### config.mk
export PLATFORM = asap7
export DESIGN_NAME = regfile_mp
export DESIGN_NICKNAME = d
export VERILOG_FILES = /design/src/rtl/regfile_mp.sv
export SDC_FILE = /design/constraint.sdc
export NUM_CORES = 2
export LEC_CHECK = 0
export ABC_CLOCK_PERIOD_IN_PS = 205
export BUFFER_PORTS_ARGS = -buffer_cell BUFx2_ASAP7_75t_R
export CAP_MARGIN = 20
export CELL_PAD_IN_SITES_DETAIL_PLACEMENT = 1
export CELL_PAD_IN_SITES_GLOBAL_PLACEMENT = 1
export CORE_MARGIN = 1
export CORE_UTILIZATION = 47
export CORNER = BC
export DETAILED_ROUTE_END_ITERATION = 12
export PLACE_DENSITY = 0.88
export SLEW_MARGIN = 10
export SYNTH_ARGS = -nofsm -noshare
export SYNTH_HDL_FRONTEND = slang
export SYNTH_SLANG_ARGS = --single-unit
### constraint.sdc
# times in ps, capacitances in fF
create_clock -name clk -period 205 [get_ports clk]
set_input_delay 0 -clock clk [delete_from_list [all_inputs] [get_ports clk]]
set_output_delay 0 -clock clk [all_outputs]
set_load 10 [all_outputs]
### src/rtl/regfile_mp.sv
// rtl/regfile_mp.sv - two-write/two-read register file with byte enables, bypass and soft-clear sweep
module regfile_mp #(
   parameter int DATA_W   = 32,
   parameter int ADDR_W   = 5,
   parameter bit ZERO_REG = 1'b1,
   parameter bit BYPASS   = 1'b0
) (
   input  logic                  clk,
   input  logic                  rst,
   input  logic                  wea,
   input  logic                  web,
   input  logic [ADDR_W-1:0]     waddra,
   input  logic [ADDR_W-1:0]     waddrb,
   input  logic [DATA_W-1:0]     wdataa,
   input  logic [DATA_W-1:0]     wdatab,
   input  logic [DATA_W/8-1:0]   wbea,
   input  logic [DATA_W/8-1:0]   wbeb,
   input  logic [ADDR_W-1:0]     raddr1,
   input  logic [ADDR_W-1:0]     raddr2,
   output logic [DATA_W-1:0]     rdata1,
   output logic [DATA_W-1:0]     rdata2,
   input  logic                  clr,
   output logic                  busy,
   output logic                  wr_drop
);

   localparam int DEPTH = 2**ADDR_W;
   localparam int NB    = DATA_W/8;

   typedef enum logic {IDLE, SWEEP} state_e;

   state_e              state_q, state_d;
   logic [ADDR_W-1:0]   ptr_q, ptr_d;
   logic                wr_drop_q;
   logic [DATA_W-1:0]   mem_q [DEPTH];
   logic                wen_a, wen_b;

   assign busy    = (state_q == SWEEP);
   assign wr_drop = wr_drop_q;

   // Writes that will actually land: none while sweeping, in reset, or into the hard-wired zero entry
   assign wen_a = rst && wea && !busy && !(ZERO_REG && (waddra == '0));
   assign wen_b = rst && web && !busy && !(ZERO_REG && (waddrb == '0));

   // Byte merge of both write ports over an old word; port B owns any byte it enables
   function automatic logic [DATA_W-1:0] merge(input logic [DATA_W-1:0] old,
                                               input logic hit_a, input logic hit_b);
      logic [DATA_W-1:0] v;
      v = old;
      for (int i = 0; i < NB; i++) begin
         if (hit_b && wbeb[i])
            v[8*i +: 8] = wdatab[8*i +: 8];
         else if (hit_a && wbea[i])
            v[8*i +: 8] = wdataa[8*i +: 8];
      end
      return v;
   endfunction

   // One read port: stored word, optionally the post-write word, with entry 0 forced to zero
   function automatic logic [DATA_W-1:0] read_port(input logic [ADDR_W-1:0] ra);
      logic [DATA_W-1:0] v;
      v = mem_q[ra];
      if (BYPASS)
         v = merge(v, wen_a && (waddra == ra), wen_b && (waddrb == ra));
      if (ZERO_REG && (ra == '0))
         v = '0;
      return v;
   endfunction

   // Combinational read ports
   always_comb begin
      rdata1 = read_port(raddr1);
      rdata2 = read_port(raddr2);
   end

   // Soft-clear FSM next state: start on clr from IDLE, walk every entry once, ignore clr meanwhile
   always_comb begin
      state_d = state_q;
      ptr_d   = ptr_q;
      case (state_q)
         IDLE: begin
            if (clr) begin
               state_d = SWEEP;
               ptr_d   = '0;
            end
         end
         SWEEP: begin
            ptr_d = ptr_q + ADDR_W'(1);
            if (&ptr_q)
               state_d = IDLE;
         end
         default: state_d = IDLE;
      endcase
   end

   // FSM state, sweep pointer and the registered drop indication
   always_ff @(negedge clk or negedge rst) begin
      if (!rst) begin
         state_q   <= IDLE;
         ptr_q     <= '0;
         wr_drop_q <= 1'b0;
      end else begin
         state_q   <= state_d;
         ptr_q     <= ptr_d;
         wr_drop_q <= busy && (wea || web);
      end
   end

   // Storage: sweep zeroes one entry per edge, otherwise apply the merged port writes
   always_ff @(negedge clk or negedge rst) begin
      if (!rst) begin
         for (int i = 0; i < DEPTH; i++)
            mem_q[i] <= '0;
      end else if (busy) begin
         mem_q[ptr_q] <= '0;
      end else begin
         for (int i = 0; i < DEPTH; i++)
            mem_q[i] <= merge(mem_q[i], wen_a && (waddra == ADDR_W'(i)),
                              wen_b && (waddrb == ADDR_W'(i)));
      end
   end

endmodule

* After elaboration in Yosys (flattened, before gate mapping)
Index checks and enable logic that the tools add are counted.
Word-level totals: logic and storage cells 942, output and inout port bits 66, RAM bits 0, bits in read-only memories 0, bits of input ports 97, memories kept 0, latch bits 0, register bits 1031
Operators by class: magnitude comparators 4, reductions and logical operators 465, muxes and demuxes 272, eq/ne operators 63, add/sub/neg operators 1, $mul 0, shift-type cells 0, bitwise logic cells 6, divide/modulo/power cells 0
Operators with widths (count):
- $mux 8 | 256
- $and 1024x1024->1024 | 1
- $mux 1024 | 1
- $not 1024->1024 | 1
- $reduce_bool 3->1 | 128
- $logic_and 1x1->1 | 328
- $bmux 32 s5 | 2
- $mux 32 | 7
- $demux 32 s5 | 1
- $eq 5x5->1 const B | 32
- $eq 5x4->1 const B | 16
- $eq 5x3->1 const B | 8
- $eq 5x2->1 const B | 4
- $logic_not 5->1 | 4
- $ge 6x6->1 const B | 3
- $not 5->6 | 3
- $eq 5x1->1 const B | 2
- $pmux 5 s2 | 1
- $lt 6x1->1 const B | 1
- $add 5x1->5 const B | 1
- $mux 5 | 1
- $reduce_and 5->1 | 1
- $logic_not 1->1 | 3
- $mux 1 | 2
- 4 further kinds | 4

* Logic depth before layout (Yosys ltp)
word-level depth 8, gate-level depth with buffers 9, mapped depth without buffers 5

==> out/qor.csv <==
metric,value,unit
holdBufCountCts,0,
cts.clk_slew.worst_paths,14,ps
m4_usage,0.181,
dp_slack,-119,ps
dr.pass1.iters,7,
slew_viol_final,29,
ys_warn_count,1,
route.antenna.remaining_nets,0,
status,"finished, violations left",
via_count,152114,
syn_area_per_cell,0.129,um^2
p_leak,960,nW
hpwl,41100,um
cp.required,205,ps
die_area,2750,um^2
die_w,52.4,um
path_max_fanout,2,
powerDensity,22600,nW/um^2
ys_seq_area_frac,0.327,
grt.m2_usage,0.464,
drv_cap,0,
area_growth,29.0,%
rsz0062_at_grt,true,
seqCellArea,391,um^2
worstMarginPinSlew,330,ps
ys_ff_latch,1031,
multi_input_area,706,um^2
die_h,52.4,um
crit_buf_inv,1,
ios,163,
drc_errors,0,
start_util,0.473,
antenna_cells,0,
grt_pass1_wl,92300,um
grt_max_degree,103,
end_kind,primary output,
fillers,18355,
max_stage_delay,51,ps
drt-total-wl,78400,um
start_kind,flip-flop,
synth_cell_types,46,
timing.slew.headroom,-0.0316,
hold_path_class,in -> async,
hold_viol,0,
cts_sinks,1031,
peakVddDrop,13200,uV
grt.busiest_layer,M3,
synthFlopType,DFFASRHQNx1,
synth_area,1200,um^2
core-area,2530,um^2
grt-ovfl-total,0,
root_buffer,BUFx16f,
cts_tree,done,
grt_use_total,0.290,
final_common_cell,INVx1,
final_cell_mix,"INVx1, BUFx3, DFFASRHQNx1, TIEHIx1, AO21x1",
wl_per_cell,5.81,um
async_reset_ff_frac,1.00,
totalPowerFinal,34.8,mW
violations,"slew limit, setup timing",
setup_ws,-216,ps
clock_skew,32.1,ps
clockBufferDepth,3,
cts_made_buffers,66,
worstPathArrival,421,ps
slowest_stage,DFFASRHQNx1,
grt_pass1_vias,125234,
grt_use_m3,0.556,
drtIter0Drc,6777,
insertion_delay,118,ps
drive_above_1_share,0.329,
cp_top_family,compound AO/OA/AOI/OAI gates,
floorplan.rows,186,
via_per_inst,11.3,
netlist_instances,9302,
htree_num_levels,3,
worstPathCellList,NAND2x1 > OA211x2 > OA21x2 > OR4x1 > AO32x2 > BUFx6f,
setup_violations,1324,
place_congestion,0.715,
critPathKind,reg -> out,
nets,12972,
io_buffers,162,
[registers in the layout (all words and copies together), names as in the netlist]
name	cells
mem_q	1024
wr_drop	1
ptr_q	5
busy	1
[worst paths after layout]
check | startpoint | cells past startpoint | slack, ps | end
max | mem_q[653] | 6 | -216 | rdata1[13]
max in group asynchronous | rst | 4 | -51 | mem_q[119]
min | rst | 2 | 15 | ptr_q[4]
max reg2reg | busy | 13 | -107 | mem_q[918]
min reg2reg | mem_q[444] | 1 | 41 | mem_q[444]
min in group clk | clr | 2 | 25 | busy
[logic make-up (layout without fill, tap and decap cells)]
kind of cell,Yosys count,after routing,synth area share
AND/OR/NAND/NOR,2613,2614,0.197
flip-flops,1031,1031,0.327
buffers and inverters,1729,4319,0.0930
AO/OA/AOI/OAI,3927,3927,0.383
XOR/XNOR,1,1,0.000134
other,1,1031,0.0000366
[worst register-to-register path, delay by kind of cell (launching register included)]
kind,cells,stage delay (ps)
buffers and inverters,8,106
AND/OR/NAND/NOR,3,70
AO/OA/AOI/OAI,2,63
flip-flops,1,49
[stage by stage]
| step | utilization | std cells | hold WS, ps | setup TNS, ps | area [um^2] |
|---|---|---|---|---|---|
| floorplan | - | 10332 | 34.4 | -67368 | 1250 |
| global placement | 0.560 | 12129 | 38.4 | -143421 | 1420 |
| detailed placement | 0.560 | 12129 | 38.7 | -149150 | 1420 |
| CTS | 0.599 | 13343 | 20.1 | -55936 | 1510 |
| global route | 0.610 | 13483 | 11.5 | -90052 | 1540 |
| finish | 0.610 | 13483 | 14.5 | -98222 | 1540 |
[where the power goes]
group          leakage, nW  switching [mW]  internal (mW)
Combinational          802            7.80           5.64
Sequential             105            1.22           6.38
Clock                 53.9            7.53           6.22
Total                  960            16.6           18.2
[repair_timing]
| item | in CTS | in global routing |
|---|---|---|
| setup buffers | 65 | 108 |
| resized for setup | 278 | 264 |
| gates cloned | 3 | 35 |
| pin swaps | 207 | 301 |
| setup endpoints to repair | 1091 | 1289 |
[synthesized netlist by cell type (116+ instances only)]
master / instances / area, um^2
AND3x1: 842 / 73.7
AND4x1: 121 / 12.3
AO21x1: 905 / 79.2
AO22x1: 276 / 36.2
AO32x1: 128 / 14.9
AOI21x1: 505 / 58.9
BUFx2: 964 / 70.3
DFFASRHQNx1: 1031 / 391
INVx1: 632 / 27.6
NAND2x1: 897 / 78.5
NOR2x1: 309 / 27.0
OA211x2: 740 / 86.3
OA21x2: 335 / 34.2
OAI21x1: 212 / 24.7
OAI22x1: 584 / 85.1
OR4x1: 116 / 11.8
[layer usage]
metal | vias to the layer above | routed length, um
M6 | 107 | 660
M7 | - | 329
M3 | 27773 | 33900
M2 | 73492 | 14400
M1 | 40012 | -
M5 | 784 | 12300
M4 | 9946 | 16800
[final cells by class]
| class | instances | share of cell area |
|---|---|---|
| clock buffers | 83 | 0.0219 |
| repair buffers | 2538 | 0.178 |
| well taps | 560 | 0.0106 |
| inverters | 634 | 0.0183 |
| clock inverters | 1064 | 0.0312 |
| flip-flops and latches | 1031 | 0.253 |
| tie cells | 1031 | 0.0292 |
| multi-input cells | 6542 | 0.458 |
No activity file was read; power rests on OpenSTA's default activity.
